File: src/rtl/pipe_catcher_if.sv
// Handshake bundle between a fixed-latency pipeline, its launcher, the catcher and the downstream consumer.
// Latency: none (wires only).
// Backpressure: out_ready from the consumer; issue_ready grants launches; ret_* cannot be stalled.
// Ports: issue_ready/issue_valid (launch credit), ret_valid/ret_data (returning result),
//        out_valid/out_data/out_ready (buffered result towards the consumer).
interface pipe_catcher_if #(
  parameter int WIDTH = 8
);
  logic             issue_ready;
  logic             issue_valid;
  logic             ret_valid;
  logic [WIDTH-1:0] ret_data;
  logic             out_valid;
  logic [WIDTH-1:0] out_data;
  logic             out_ready;

  // Environment side: launcher, fixed-latency unit and consumer.
  modport master (
    input  issue_ready, out_valid, out_data,
    output issue_valid, ret_valid, ret_data, out_ready
  );

  // Catcher side.
  modport slave (
    output issue_ready, out_valid, out_data,
    input  issue_valid, ret_valid, ret_data, out_ready
  );
endinterface

File: src/rtl/pipe_catcher.sv
// Credit-gated catcher: reserves a FIFO slot per launch and buffers fixed-latency results for a stallable consumer.
// Latency: ret -> out 1 cycle; 0 cycles when PIPE_CATCHER_BYPASS_EN is defined and the FIFO is empty.
// Backpressure: out_ready stalls the FIFO head; upstream is throttled by issue_ready (credits); ret is never stalled.
// Ports: clk, rst_n (synchronous, active-low); bus (pipe_catcher_if.slave);
//        credits/count (free credits, held entries); err (sticky protocol violation).
// Optional macro: PIPE_CATCHER_BYPASS_EN enables the combinational ret -> out path when empty.
module pipe_catcher #(
  parameter int WIDTH   = 8,
  parameter int DEPTH   = 4,
  parameter int LATENCY = 3,
  localparam int CW = $clog2(DEPTH + 1),
  localparam int PW = (DEPTH > 1) ? $clog2(DEPTH) : 1
) (
  input  logic          clk,
  input  logic          rst_n,
  pipe_catcher_if.slave bus,
  output logic [CW-1:0] credits,
  output logic [CW-1:0] count,
  output logic          err
);

  // Elaboration-time sanity checks on the configuration.
  if (DEPTH < 1) begin : g_bad_depth
    $error("pipe_catcher: DEPTH must be >= 1");
  end
  if (LATENCY < 1) begin : g_bad_latency
    $error("pipe_catcher: LATENCY must be >= 1");
  end

  logic [WIDTH-1:0] mem [DEPTH];
  logic [PW-1:0]    rptr;
  logic [PW-1:0]    wptr;

  logic empty, full;
  logic launch, bad_issue, pop, rd, wr, overflow, byp_take, cr_over;

  // Pointers wrap at DEPTH, which need not be a power of two.
  function automatic logic [PW-1:0] ptr_next(input logic [PW-1:0] p);
    return (p == PW'(DEPTH - 1)) ? '0 : p + PW'(1);
  endfunction

  assign empty = (count == '0);
  assign full  = (count == CW'(DEPTH));

  assign bus.issue_ready = (credits != '0);
  assign launch          = bus.issue_valid & bus.issue_ready;
  assign bad_issue       = bus.issue_valid & ~bus.issue_ready;

`ifdef PIPE_CATCHER_BYPASS_EN
  // An empty FIFO forwards the arriving word straight through; if the
  // consumer takes it this cycle it is never written.
  assign bus.out_valid = ~empty | bus.ret_valid;
  assign bus.out_data  = empty ? bus.ret_data : mem[rptr];
  assign byp_take      = empty & bus.ret_valid & bus.out_ready;
`else
  assign bus.out_valid = ~empty;
  assign bus.out_data  = mem[rptr];
  assign byp_take      = 1'b0;
`endif

  assign pop      = bus.out_valid & bus.out_ready;
  assign rd       = pop & ~empty;
  // A full FIFO can still accept a push when the head leaves in the same cycle.
  assign overflow = bus.ret_valid & full & ~pop;
  assign wr       = bus.ret_valid & ~byp_take & ~overflow;
  // A pop with no matching outstanding credit indicates an unannounced result.
  assign cr_over  = pop & ~launch & (credits == CW'(DEPTH));

  always_ff @(posedge clk) begin
    if (!rst_n) begin
      credits <= CW'(DEPTH);
      count   <= '0;
      rptr    <= '0;
      wptr    <= '0;
      err     <= 1'b0;
    end else begin
      if (launch & ~pop) begin
        credits <= credits - CW'(1);
      end else if (pop & ~launch & ~cr_over) begin
        credits <= credits + CW'(1);
      end

      if (wr & ~rd) begin
        count <= count + CW'(1);
      end else if (rd & ~wr) begin
        count <= count - CW'(1);
      end

      if (wr) wptr <= ptr_next(wptr);
      if (rd) rptr <= ptr_next(rptr);

      if (bad_issue | overflow | cr_over) err <= 1'b1;
    end
  end

  // Storage needs no reset: contents are only observed through count.
  always_ff @(posedge clk) begin
    if (wr) mem[wptr] <= bus.ret_data;
  end

endmodule

File: src/flat_wrapper.sv
// flat-port wrapper written by rule: the top's interface ports become plain ports
module pipe_catcher_flat 
#(
  parameter int WIDTH   = 8,
  parameter int DEPTH   = 4,
  parameter int LATENCY = 3,
  localparam int CW = $clog2(DEPTH + 1),
  localparam int PW = (DEPTH > 1) ? $clog2(DEPTH) : 1
)
  (clk, rst_n, credits, count, err, bus_issue_ready, bus_out_valid, bus_out_data, bus_issue_valid, bus_ret_valid, bus_ret_data, bus_out_ready);
  pipe_catcher_if #(.WIDTH(WIDTH)) bus_i ();
  input  logic clk;
  input  logic rst_n;
  output logic [CW-1:0] credits;
  output logic [CW-1:0] count;
  output logic err;
  output wire logic [$bits(bus_i.issue_ready)-1:0] bus_issue_ready;
  output wire logic [$bits(bus_i.out_valid)-1:0] bus_out_valid;
  output wire logic [$bits(bus_i.out_data)-1:0] bus_out_data;
  input wire logic [$bits(bus_i.issue_valid)-1:0] bus_issue_valid;
  input wire logic [$bits(bus_i.ret_valid)-1:0] bus_ret_valid;
  input wire logic [$bits(bus_i.ret_data)-1:0] bus_ret_data;
  input wire logic [$bits(bus_i.out_ready)-1:0] bus_out_ready;
  assign bus_issue_ready = bus_i.issue_ready;
  assign bus_out_valid = bus_i.out_valid;
  assign bus_out_data = bus_i.out_data;
  assign bus_i.issue_valid = bus_issue_valid;
  assign bus_i.ret_valid = bus_ret_valid;
  assign bus_i.ret_data = bus_ret_data;
  assign bus_i.out_ready = bus_out_ready;
  pipe_catcher #(.WIDTH(WIDTH), .DEPTH(DEPTH), .LATENCY(LATENCY)) u_core (.clk(clk), .rst_n(rst_n), .bus(bus_i), .credits(credits), .count(count), .err(err));
endmodule
File: config.mk
export PLATFORM = ihp-sg13g2
export DESIGN_NAME = pipe_catcher_flat
export DESIGN_NICKNAME = d
export VERILOG_FILES = /design/src/rtl/pipe_catcher_if.sv /design/src/rtl/pipe_catcher.sv /design/src/flat_wrapper.sv
export SDC_FILE = /design/constraint.sdc
export NUM_CORES = 1
export LEC_CHECK = 0
export CAP_MARGIN = 20
export CORE_MARGIN = 35
export CORE_UTILIZATION = 56
export CTS_BUF_LIST = sg13g2_buf_16
export CTS_CLUSTER_SIZE = 7
export DETAILED_ROUTE_END_ITERATION = 6
export DONT_BUFFER_PORTS = 1
export PLACE_DENSITY = 0.86
export SYNTH_ARGS = -nofsm -noshare
export SYNTH_HDL_FRONTEND = slang
export SYNTH_SLANG_ARGS = --single-unit
File: constraint.sdc
create_clock -name clk -period 1.4 [get_ports clk]
set_clock_uncertainty 0.15 [all_clocks]
set_input_delay 0.21 -clock clk [delete_from_list [all_inputs] [get_ports clk]]
set_output_delay 0.21 -clock clk [all_outputs]
set_load 0.05 [all_outputs]
Yosys cells after proc, flatten, opt, wreduce, memory -nomap -nowiden:

Memory sizes are Yosys's and may differ from the RTL's. A register that Yosys moved wholly into a read port is not among the register bits.
Cells that the tools add are included.

* $add $sub $neg: 6
* multipliers: 0
* div/mod/pow operators: 0
* magnitude comparators: 0
* equal/unequal tests: 4
* shift-type cells: 0
* mux-type cells: 10
* bitwise logic cells: 23
* reduce and logical (&&, ||, !) cells: 4

Operators by type and width (number)
* bitwise AND 1 bit: 13
* two-way mux 3 bit: 4
* two-way mux 2 bit: 4
* inverter 1 bit: 8
* adder 3 x 1 -> 3 bit (second input constant): 2
* equality test 3 bit (second input constant): 2
* subtractor 3 x 1 -> 3 bit (second input constant): 2
* adder 2 x 1 -> 2 bit (second input constant): 2
* equality test 2 bit (second input constant): 2
* nonzero test 2 bit: 2
* zero test 3 bit: 1
* nonzero test 3 bit: 1
* two-way mux 1 bit: 2
* bitwise OR 1 bit: 2

* register bits after elaboration: 11
* latch bits: 0
* RAM bits: 32
* memory bits (read-only): 0
* bits of input ports: 13
* output and inout bits: 17
* logic and storage cells: 53
* memories kept: 1

Memories
* u_core.mem: words 4, bits a word 8, read ports 1, clocked after memory_dff 1, wr ports 1, line pipe_catcher.sv:30 `logic [WIDTH-1:0] mem [DEPTH];`

Logic depth before layout (Yosys ltp):

Gate-level depths: netlist of run 1.

* word-level depth: 11
* gate-level depth with buffers: 6
* depth with buffers taken out: 5

Least setup slack after synthesis of run 1:

No wires, ideal clock.

* kind: register -> register
* start point: reg u_core.count[0]
* end point: reg u_core.credits[1]
* setup time: 144 ps
* arrival time: 1147 ps
* required time: 1106 ps
* setup slack: -41 ps
* cell stages (with the launch flop): 6
* path buffers: 0
* period minus slack after synthesis: 1441 ps
* cells stage by stage: dfrbpq_1 > nor3_2 > inv_1 > nand3_1 > xor2_1 > a221oi_1

* word-level cells in the longest chain between the ends: 8
* elaborated cells between the ends (all ways): 11
* classes of those cells: 1 x mux; 8 x bitwise; 2 x reduce/logical

Ends and longest elaborated chain
* from (decl): line pipe_catcher.sv:18 `output logic [CW-1:0] count,`
* from (signal assigned): line pipe_catcher.sv:84 `count <= count + CW'(1);`
* from (signal assigned): line pipe_catcher.sv:86 `count <= count - CW'(1);`
* zero test 3 bit *: line pipe_catcher.sv:42 `assign empty = (count == '0);`
* inverter 1 bit *: line pipe_catcher.sv:56 `assign bus.out_valid = ~empty;`
* via bus_out_valid: line flat_wrapper.sv:18 `output wire logic [$bits(bus_i.out_valid)-1:0] bus_out_valid;`
* bitwise AND 1 bit *: line pipe_catcher.sv:61 `assign pop = bus.out_valid & bus.out_ready;`
* bitwise AND 1 bit: line pipe_catcher.sv:67, pipe_catcher.sv:79
* bitwise AND 1 bit: line pipe_catcher.sv:67 `assign cr_over = pop & ~launch & (credits == CW'(DEPTH));`
* inverter 1 bit: line pipe_catcher.sv:79 `end else if (pop & ~launch & ~cr_over) begin`
* bitwise AND 1 bit: line pipe_catcher.sv:79
* nonzero test 2 bit (no source line)
* to (signal assigned): line pipe_catcher.sv:71 `credits <= CW'(DEPTH);`
* to (signal assigned): line pipe_catcher.sv:78 `credits <= credits - CW'(1);`
* to (signal assigned): line pipe_catcher.sv:80 `credits <= credits + CW'(1);`
* to (decl): line pipe_catcher.sv:17 `output logic [CW-1:0] credits,`

The timed path passes the listed nets; every way through them passes the cells marked *.
A chain may end at the register's enable or synchronous reset.

Final worst setup path of run 1:

* start point: reg u_core.count[1]
* end point: mem u_core.mem[3][1]

* word-level cells in the longest chain between the ends: 9
* elaborated cells between the ends (all ways): 11
* classes of those cells: 1 x eq/ne; 2 x mux; 7 x bitwise; 1 x reduce/logical

Ends and longest elaborated chain
* zero test 3 bit: line pipe_catcher.sv:42
* inverter 1 bit: line pipe_catcher.sv:56
* bitwise AND 1 bit: line pipe_catcher.sv:61
* inverter 1 bit: line pipe_catcher.sv:64 `assign overflow = bus.ret_valid & full & ~pop;`
* bitwise AND 1 bit *: line pipe_catcher.sv:64
* inverter 1 bit *: line pipe_catcher.sv:65 `assign wr = bus.ret_valid & ~byp_take & ~overflow;`
* bitwise AND 1 bit *: line pipe_catcher.sv:65
* two-way mux 1 bit *: line pipe_catcher.sv:98 `if (wr) mem[wptr] <= bus.ret_data;`
* two-way mux 1 bit (not written as such) *: line pipe_catcher.sv:98
* to (decl): line pipe_catcher.sv:30

Mark *: on every way between the ends. The rest lies on a longest branch, timed or not.

==> flow_summary_export.csv, run 1 <==
group,metric,value,unit
timing,fin_crit,1300,ps
floorplanning,die_area,23700,sq um
detailed_routing,wl,6680,um
clocking,clock-sinks,45,
setup_path,worst_r2r_path_depth,4,
yosys,synthCells,169,
grt,grt_remaining_overflow,0,
yosys,synth_top_area_cell,"dfrbpq_1",
yosys,syn_area,3940,sq um
detailed_routing,drc,0,
finish,fill_cells,279,
setup_path,required,1290,ps
floorplanning,ios,30,
clocking,cts_tree,"done",
placement,gp_congestion,0.477,
pwr,ir_worst_vdd,0.00566,V
detailed_routing,metal3_length,2760,um
finish,antenna_cells,0,
setup_path,start_kind,"flip-flop",
placement,placement.io_buffers,0,
hold_path,min_path_cells,2,
timing,fin_setup_tns,0,ps
detailed_routing,vias_per_cell,5.83,
timing,slew_violations,0,
finish,drive_gt1_frac,0.0913,
detailed_routing,dr.pass1.iters,4,
timing,rsz0062_at_grt,"false",
grt,grt_pass1_wl,10100,um
pwr,fin_total_pwr,4190,uW
setup_path,critical_path.max_fanout,8,
yosys,synth.yosys.seq_area_share,0.559,
finish,area_growth,22.4,%
setup_path,critPathMaxStageDelay,260,ps
timing,setup_violations,0,
clocking,clockBufferDepth,2,
yosys,synth.avg_cell_area,23.3,sq um
finish,final_common_cell,"tiehi",
setup_path,cp_cell_sequence,"or2_1 > o21ai_1 > or3_2 > mux2_1",
yosys,synth_area_leaders,"dfrbpq_1 56%, mux2_1 16%, mux4_1 7.7%",
floorplanning,nWellTaps,0,
timing,slew_headroom,0.867,
yosys,yosysUniqueCellTypes,28,
grt,antenna_found_initial,0,
outcome,status,"finished clean",
grt,grt_usage,0.0386,
clocking,root_buffer,"buf_16",
floorplanning,placementRows,21,
hold_path,min_to,"u_core.credits[0]",
detailed_routing,dr.max_layer_used,"Metal4",
finish,final_cell_mix,"45 x tiehi, 44 x dfrbpq_1, 34 x mux2_1, 14 x inv_1, 11 x buf_1",
floorplanning,die_height,154,um
pwr,powerDensity,867,nW/um^2
timing,max_freq,766,MHz
pwr,power.leakage,0.147,uW
floorplanning,core,6630,sq um
finish,final_core_util,0.729,
setup_path,rr_startpoint,"u_core.count[1]",
detailed_routing,drt_iter0_markers,76,
detailed_routing,antenna_left,0,
clocking,htreeDepth,3,
finish,finalNetCount,249,
placement,dp_hpwl,4790,um
timing,post-route-period-util,0.932,
flow_run,drv_cap,0,
yosys,synth-seq-cells,45,
detailed_routing,dr_wl_metal4,43,um
grt,grt_max_degree,17,
floorplanning,start_util,0.595,
detailed_routing,vias,1404,
yosys,ys_warn_count,1,
hold_path,min_from,"rst_n",
hold_path,hold_path.class,"in -> reg",
setup_path,criticalPathCategory,"reg -> reg",
timing,drv_fanout,0,
clocking,clk_pin_slew,20,ps
timing,tightest_slew,333,ps
detailed_routing,wl_per_cell,27.7,um
yosys,synthDominantCellAreaShare,0.559,
timing,hold_viol,0,
clocking,worstSkewPairLatency,160,ps
floorplanning,die_w,154,um
yosys,synth_ff_type,"dfrbpq_1",
setup_path,slowest_stage,"o21ai_1",
detailed_routing,wl_metal2,3880,um
setup_path,worstPathArrival,1190,ps
setup_path,r2r-end,"u_core.mem[3][1]",
setup_path,regToRegSetupSlack,100,ps
setup_path,crit_path_end_kind,"flip-flop",
clocking,numCtsBuffers,9,
grt,grt_pass1_vias,1471,
## how the worst max path moves through the flow
stage	start	endpoint	slack (ps)	cells past startpoint
finish	u_core.count[1]	u_core.mem[3][1]	100	4
global route	u_core.count[1]	u_core.mem[3][0]	20	4
CTS	u_core.count[1]	u_core.mem[0][6]	30	4
detailed placement	u_core.count[1]	u_core.mem[0][6]	40	4
global placement	bus_out_ready	u_core.mem[0][4]	90	4
floorplan	u_core.count[1]	u_core.mem[1][0]	5	5
## repair_timing
item | in CTS | in global routing
setup buffers | 0 | 2
hold buffers | 1 | 0
endpoints found under the setup margin | 0 | 12
hold endpoints to repair | 3 | 0
gates resized for setup | 0 | 0
## cell usage after synthesis, types with 2 or more instances
library cell	instances
a21o_1	2
a21oi_1	8
a221oi_1	3
buf_1	3
dfrbpq_1	45
inv_1	8
mux2_1	34
mux4_1	8
nand2_1	6
nand2b_1	3
nand3_1	5
nand3b_1	3
nand4_1	3
nor2_1	9
nor2b_1	3
nor3_2	4
o21ai_1	7
or3_2	2
xor2_1	4
## layer usage
| metal | global-route usage | vias to the layer above |
|---|---|---|
| Metal3 | 0.0575 | 12 |
| Metal4 | 0 | 0 |
| Metal2 | 0.101 | 635 |
| Metal5 | 0 | - |
| Metal1 | - | 757 |
## worst max-delay path: cells and delay by family, from the launching register on
family          cells  cell delay (ps)
simple gates        2              390
compound gates      1              260
flops               1              190
mux                 1              190
## area by class of cell
class                      instances  area, sq um  area share
clock buffer                       9          408      0.0845
clock inverter                     7         38.1     0.00789
inverter                           8         45.4     0.00939
multi-input combinational        110         1630       0.337
sequential                        45         2210       0.457
tie                               45          327      0.0676
timing repair buffer              17          176      0.0364
## per-stage QoR
stage	std cells	worst slack, ps	cell area, sq um	hold slack, ps
2_1_floorplan	213	5.39	4270	141
3_3_place_gp	222	88.2	4320	148
3_5_place_dp	222	43.3	4320	150
4_1_cts	239	32.0	4780	5.96
5_1_grt	241	17.2	4830	12.9
6_report	241	95.3	4830	15.2
## state kept, by name (all words and copies together), names as in the netlist, named ones only
name,count
u_core.rptr,2
u_core.err,1
u_core.count,3
u_core.credits,3
u_core.wptr,2
u_core.mem,32
## cells by family (layout without fill, tap and decap cells)
kind of cell / count (synthesis) / count (layout) / share of synthesized area
AOI/OAI and AO/OA: 20 / 20 / 0.0520
muxes: 42 / 42 / 0.234
DFF: 45 / 45 / 0.559
buffers and inverters: 13 / 41 / 0.0262
other: 1 / 45 / 0.00184
xor gates and xnor gates: 5 / 5 / 0.0184
and+or+nand+nor: 43 / 43 / 0.109
## where the power goes
group	total [uW]	internal, uW	switching, uW
registers	2270	2150	118
clock network	1350	948	400
logic	573	264	309
(Power assumes the default switching activity.)
==> run 2, diff against run 1 <==
ABC_AREA = 1   (was unset)
==> flow_summary_export.csv, run 2 <==
group,metric,value,unit
setup_path,crit_family,"buffers and inverters",
finish,final_common_cell,"nand2_1",
placement,post-place-cells,317,
clocking,clockBufferDepth,2,
timing,drv_fanout,0,
setup_path,crit_path_end_kind,"primary output",
setup_path,path_common_cell,"buf_2",
outcome,status,"finished clean",
yosys,synth_top_area_cell,"dfrbpq_1",
detailed_routing,dr_wl_metal4,244,um
floorplanning,die_w,154,um
setup_path,criticalPathCategory,"reg -> out",
setup_path,start_kind,"flip-flop",
detailed_routing,metal3_length,2830,um
yosys,synth_ff_type,"dfrbpq_1",
pwr,power.leakage,0.137,uW
clocking,worstSkewPairLatency,160,ps
grt,antenna_found_initial,0,
finish,fin_cells,331,
yosys,synthCells,252,
grt,grt_pass1_wl,12100,um
clocking,root_buffer,"buf_16",
finish,antenna_cells,0,
detailed_routing,dr.pass1.iters,4,
timing,tightest_slew,273,ps
placement,dp_hpwl,5770,um
timing,max_freq,773,MHz
pwr,ir_worst_vdd,0.00779,V
grt,grt_usage,0.0447,
yosys,synth-seq-cells,45,
floorplanning,placementRows,21,
hold_path,min_from,"bus_ret_data[6]",
floorplanning,die_height,154,um
setup_path,critical_path.max_fanout,6,
floorplanning,start_util,0.596,
setup_path,required,1040,ps
yosys,synth_area_leaders,"dfrbpq_1 56%, nand2_1 11%, a21oi_1 6.7%",
clocking,clock-sinks,45,
timing,slew_violations,0,
clocking,htreeDepth,3,
detailed_routing,wl,7620,um
pwr,fin_total_pwr,4530,uW
timing,fin_setup_tns,0,ps
finish,drive_gt1_frac,0.118,
setup_path,slowest_stage,"dfrbpq_2",
setup_path,cp_cell_sequence,"buf_2 > buf_2 > a21oi_1 > a22oi_1 > buf_8",
setup_path,worstPathArrival,930,ps
yosys,yosysUniqueCellTypes,23,
placement,placed_cell_area,4490,sq um
detailed_routing,vias,1839,
floorplanning,nWellTaps,0,
placement,gp_congestion,0.465,
yosys,ys_warn_count,1,
yosys,synth_top_cells_by_count,"59 x nand2_1, 45 x dfrbpq_1, 29 x a21oi_1",
finish,top_regs,"u_core.mem x32, u_core.count x3, u_core.credits x3",
clocking,cts_tree,"done",
detailed_routing,wl_metal2,4550,um
placement,pre_cts_ws,204,ps
yosys,synth.yosys.seq_area_share,0.558,
timing,hold_viol,0,
timing,post-route-period-util,0.924,
floorplanning,die_area,23700,sq um
finish,finalNetCount,343,
finish,stdcell_area,4950,sq um
floorplanning,core,6630,sq um
setup_path,critPathMaxStageDelay,210,ps
timing,setup_violations,0,
finish,largest_reg_flops,32,
flow_run,drv_cap,0,
timing,rsz0062_at_grt,"false",
finish,area_growth,25.5,%
yosys,synthDominantCellAreaShare,0.558,
timing,fin_crit,1290,ps
placement,placement.io_buffers,0,
floorplanning,ios,30,
grt,grt_remaining_overflow,0,
finish,max_flop_register,"u_core.mem",
yosys,yosysMostFrequentCell,"nand2_1",
pwr,powerDensity,915,nW/um^2
finish,final_cell_mix,"57 x nand2_1, 45 x tiehi, 44 x dfrbpq_1, 29 x a21oi_1, 26 x o21ai_1",
timing,slew_headroom,0.891,
detailed_routing,drt_iter0_markers,127,
detailed_routing,antenna_left,0,
setup_path,rr_startpoint,"u_core.count[0]",
grt,grt_pass1_vias,1869,
timing,setup_slack,107,ps
detailed_routing,drc,0,
yosys,syn_area,3950,sq um
detailed_routing,wl_per_cell,23.0,um
hold_path,hold_path.class,"in -> reg",
setup_path,regToRegSetupSlack,150,ps
setup_path,crit_buf_inv,3,
detailed_routing,vias_per_cell,5.56,
clocking,clk_pin_slew,20,ps
yosys,synth.avg_cell_area,15.7,sq um
grt,grt_max_degree,9,
clocking,numCtsBuffers,9,
==> run 2: worst reg2reg max path: cells and delay by family (launching register included) <==
family / cells / stage delay (ps)
buf+inv: 2 / 220
flops: 1 / 180
simple gates: 4 / 350
compound gates: 2 / 210
==> run 2: layer usage <==
layer,share of wire,GRT usage,vias up
Metal5,0,0,-
Metal4,0.032,0.00166,0
Metal3,0.37,0.0586,44
Metal2,0.60,0.126,817
Metal1,-,-,978
==> run 2: cell type report <==
cell class / instances / area [sq um]
fill: 303 / 1680
clock buffer: 9 / 408
sequential: 45 / 2210
inverter: 24 / 140
clock inverter: 3 / 16.3
multi-input combinational: 172 / 1490
tie: 45 / 327
timing repair buffer: 33 / 367
==> run 2: worst paths after layout <==
path,to,depth (start not counted)
setup / recovery,bus_out_data[0],5
hold / removal,u_core.mem[3][6],2
setup reg to reg,u_core.mem[1][6],8
hold reg to reg,flip-flop,1
==> run 2: what timing repair did <==
action / CTS / global route
setup buffers: 0 / 0
cloned: 0 / 0
hold buffers: 2 / 0
endpoints found under the setup margin: 1 / 6
gates resized for setup: 1 / 5
endpoints found under the hold margin: 4 / 0
==> run 2: logic make-up after synthesis <==
family          count (synthesis)  share of synthesized area
simple gates                  105                      0.212
compound gates                 65                      0.156
flops                          45                      0.558
buf+inv                        34                     0.0643
xor+xnor                        2                    0.00735
other cells                     1                    0.00184
==> run 2: metrics by stage <==
step                 util  hold slack (ps)
floorplan               -              106
global placement    0.677              124
detailed placement  0.677              130
CTS                 0.746             56.4
global route        0.747             62.8
finish              0.747             64.1
==> run 2: power by group <==
| part | internal [uW] | switching (uW) |
|---|---|---|
| sequential | 2170 | 135 |
| combinational | 324 | 579 |
| clock | 939 | 383 |
| total | 3430 | 1100 |
==> run 3, diff against run 2 <==
CORE_MARGIN = 22   (was 35)
==> flow_summary_export.csv, run 3 (synthesis results as in run 2) <==
group,metric,value,unit
setup_path,criticalPathCategory,"reg -> out",
placement,placement.io_buffers,0,
timing,fin_setup_tns,0,ps
detailed_routing,wl,6820,um
finish,final_core_util,0.699,
setup_path,crit_buf_inv,2,
setup_path,critPathMaxStageDelay,230,ps
floorplanning,die_w,128,um
setup_path,r2r-end,"u_core.mem[1][1]",
floorplanning,start_util,0.568,
floorplanning,die_height,128,um
clocking,clockBufferDepth,2,
floorplanning,die_area,16400,sq um
clocking,cts_tree,"done",
setup_path,slowest_stage,"dfrbpq_1",
timing,rsz0062_at_grt,"false",
detailed_routing,dr_wl_metal4,162,um
timing,post-route-period-util,0.915,
grt,antenna_found_initial,0,
setup_path,worst_r2r_path_depth,8,
finish,final_cell_mix,"57 x nand2_1, 45 x dfrbpq_1, 45 x tiehi, 29 x a21oi_1, 26 x o21ai_1",
finish,final_common_cell,"nand2_1",
detailed_routing,drc,0,
setup_path,crit_family,"buffers and inverters",
timing,setup_violations,0,
finish,top_regs,"u_core.mem x32, u_core.count x3, u_core.credits x3",
grt,grt_use_metal2,0.167,
outcome,status,"finished clean",
setup_path,critical_path.max_fanout,5,
clocking,clock-sinks,45,
grt,top_usage_layer,"Metal2",
floorplanning,ios,30,
grt,grt_usage,0.0628,
grt,grt_pass1_wl,11300,um
grt,grt_max_degree,9,
placement,gp_congestion,0.481,
finish,antenna_cells,0,
detailed_routing,vias_per_cell,5.49,
clocking,cts_setup_buffers,0,
timing,slew_violations,0,
clocking,root_buffer,"buf_16",
timing,slew_headroom,0.889,
pwr,ir_worst_vdd,0.00730,V
timing,max_freq,781,MHz
detailed_routing,drt_iter0_markers,83,
pwr,powerDensity,917,nW/um^2
detailed_routing,vias,1806,
pwr,power.leakage,0.165,uW
flow_run,drv_cap,0,
finish,seq_area,2200,sq um
setup_path,rr_startpoint,"u_core.count[0]",
floorplanning,placementRows,22,
setup_path,start_kind,"flip-flop",
detailed_routing,dr.pass1.iters,4,
detailed_routing,wl_metal2,3850,um
clocking,clk_pin_slew,20,ps
finish,stdcell_area,4850,sq um
setup_path,crit_end,"bus_out_data[2]",
setup_path,required,1040,ps
placement,placed_cell_area,4400,sq um
clocking,numCtsBuffers,9,
timing,drv_fanout,0,
detailed_routing,antenna_left,0,
setup_path,regToRegSetupSlack,180,ps
detailed_routing,metal3_length,2780,um
timing,timing.hold.ws,10.5,ps
finish,max_flop_register,"u_core.mem",
grt,grt_pass1_vias,1915,
grt,grt_use_metal3,0.0930,
finish,multi_input_area,1490,sq um
detailed_routing,wl_per_cell,20.7,um
placement,dp_hpwl,5240,um
finish,area_growth,22.9,%
grt,use_metal4,0.00118,
timing,hold_viol,0,
finish,finalNetCount,341,
grt,grt_remaining_overflow,0,
timing,fin_crit,1280,ps
setup_path,crit_path_end_kind,"primary output",
finish,fill_cells,309,
floorplanning,nWellTaps,0,
finish,largest_reg_flops,32,
hold_path,hold_path.class,"in -> reg",
timing,tightest_slew,279,ps
clocking,htreeDepth,3,
floorplanning,core,6950,sq um
setup_path,crit_cells,4,
clocking,worstSkewPairLatency,160,ps
setup_path,cp_cell_sequence,"buf_1 > a21oi_1 > a22oi_1 > buf_4",
finish,drive_gt1_frac,0.116,
setup_path,worstPathArrival,920,ps
==> run 3: final cells by class <==
cell class                 instances  share of cell area
sequential                        45               0.454
multi-input combinational        172               0.307
clock buffer                       9              0.0841
tie                               45              0.0673
timing repair buffer              31              0.0553
inverter                          24              0.0288
clock inverter                     3             0.00336
==> run 3: how the worst min path moves through the flow <==
| stage | startpoint | endpoint | slack (ps) | cells past startpoint |
|---|---|---|---|---|
| final | rst_n | u_core.rptr[1] | 10 | 2 |
| after detailed placement | u_core.mem[0][7] | u_core.mem[0][7] | 130 | 2 |
| after CTS | rst_n | u_core.rptr[1] | 9 | 2 |
| after floorplan | u_core.rptr[1] | flip-flop | 110 | 1 |
| after global placement | u_core.rptr[1] | u_core.rptr[1] | 120 | 1 |
| after global routing | rst_n | u_core.rptr[1] | 7 | 2 |
==> run 3: stage by stage <==
step	power (uW)	setup slack, ps	cells
after detailed placement	3120	192	316
after global routing	4620	24.6	329
after floorplan	2900	93.3	296
after CTS	4470	13.3	329
after global placement	3080	215	316
final	4450	119	329
==> run 3: metal layers <==
layer / share of wire / vias up
Metal1: - / 973
Metal2: 0.56 / 788
Metal3: 0.41 / 41
Metal4: 0.024 / 4
Metal5: 0.0041 / -
==> run 3: timing repair <==
item	4_1_cts	5_1_grt
resized for setup	0	4
setup endpoints to repair	0	6
hold buffers	1	0
hold endpoints to repair	4	0
==> run 3: report_power, final <==
part / switching [uW] / internal (uW)
clock network: 383 / 939
logic: 568 / 263
registers: 128 / 2170
total: 1080 / 3370
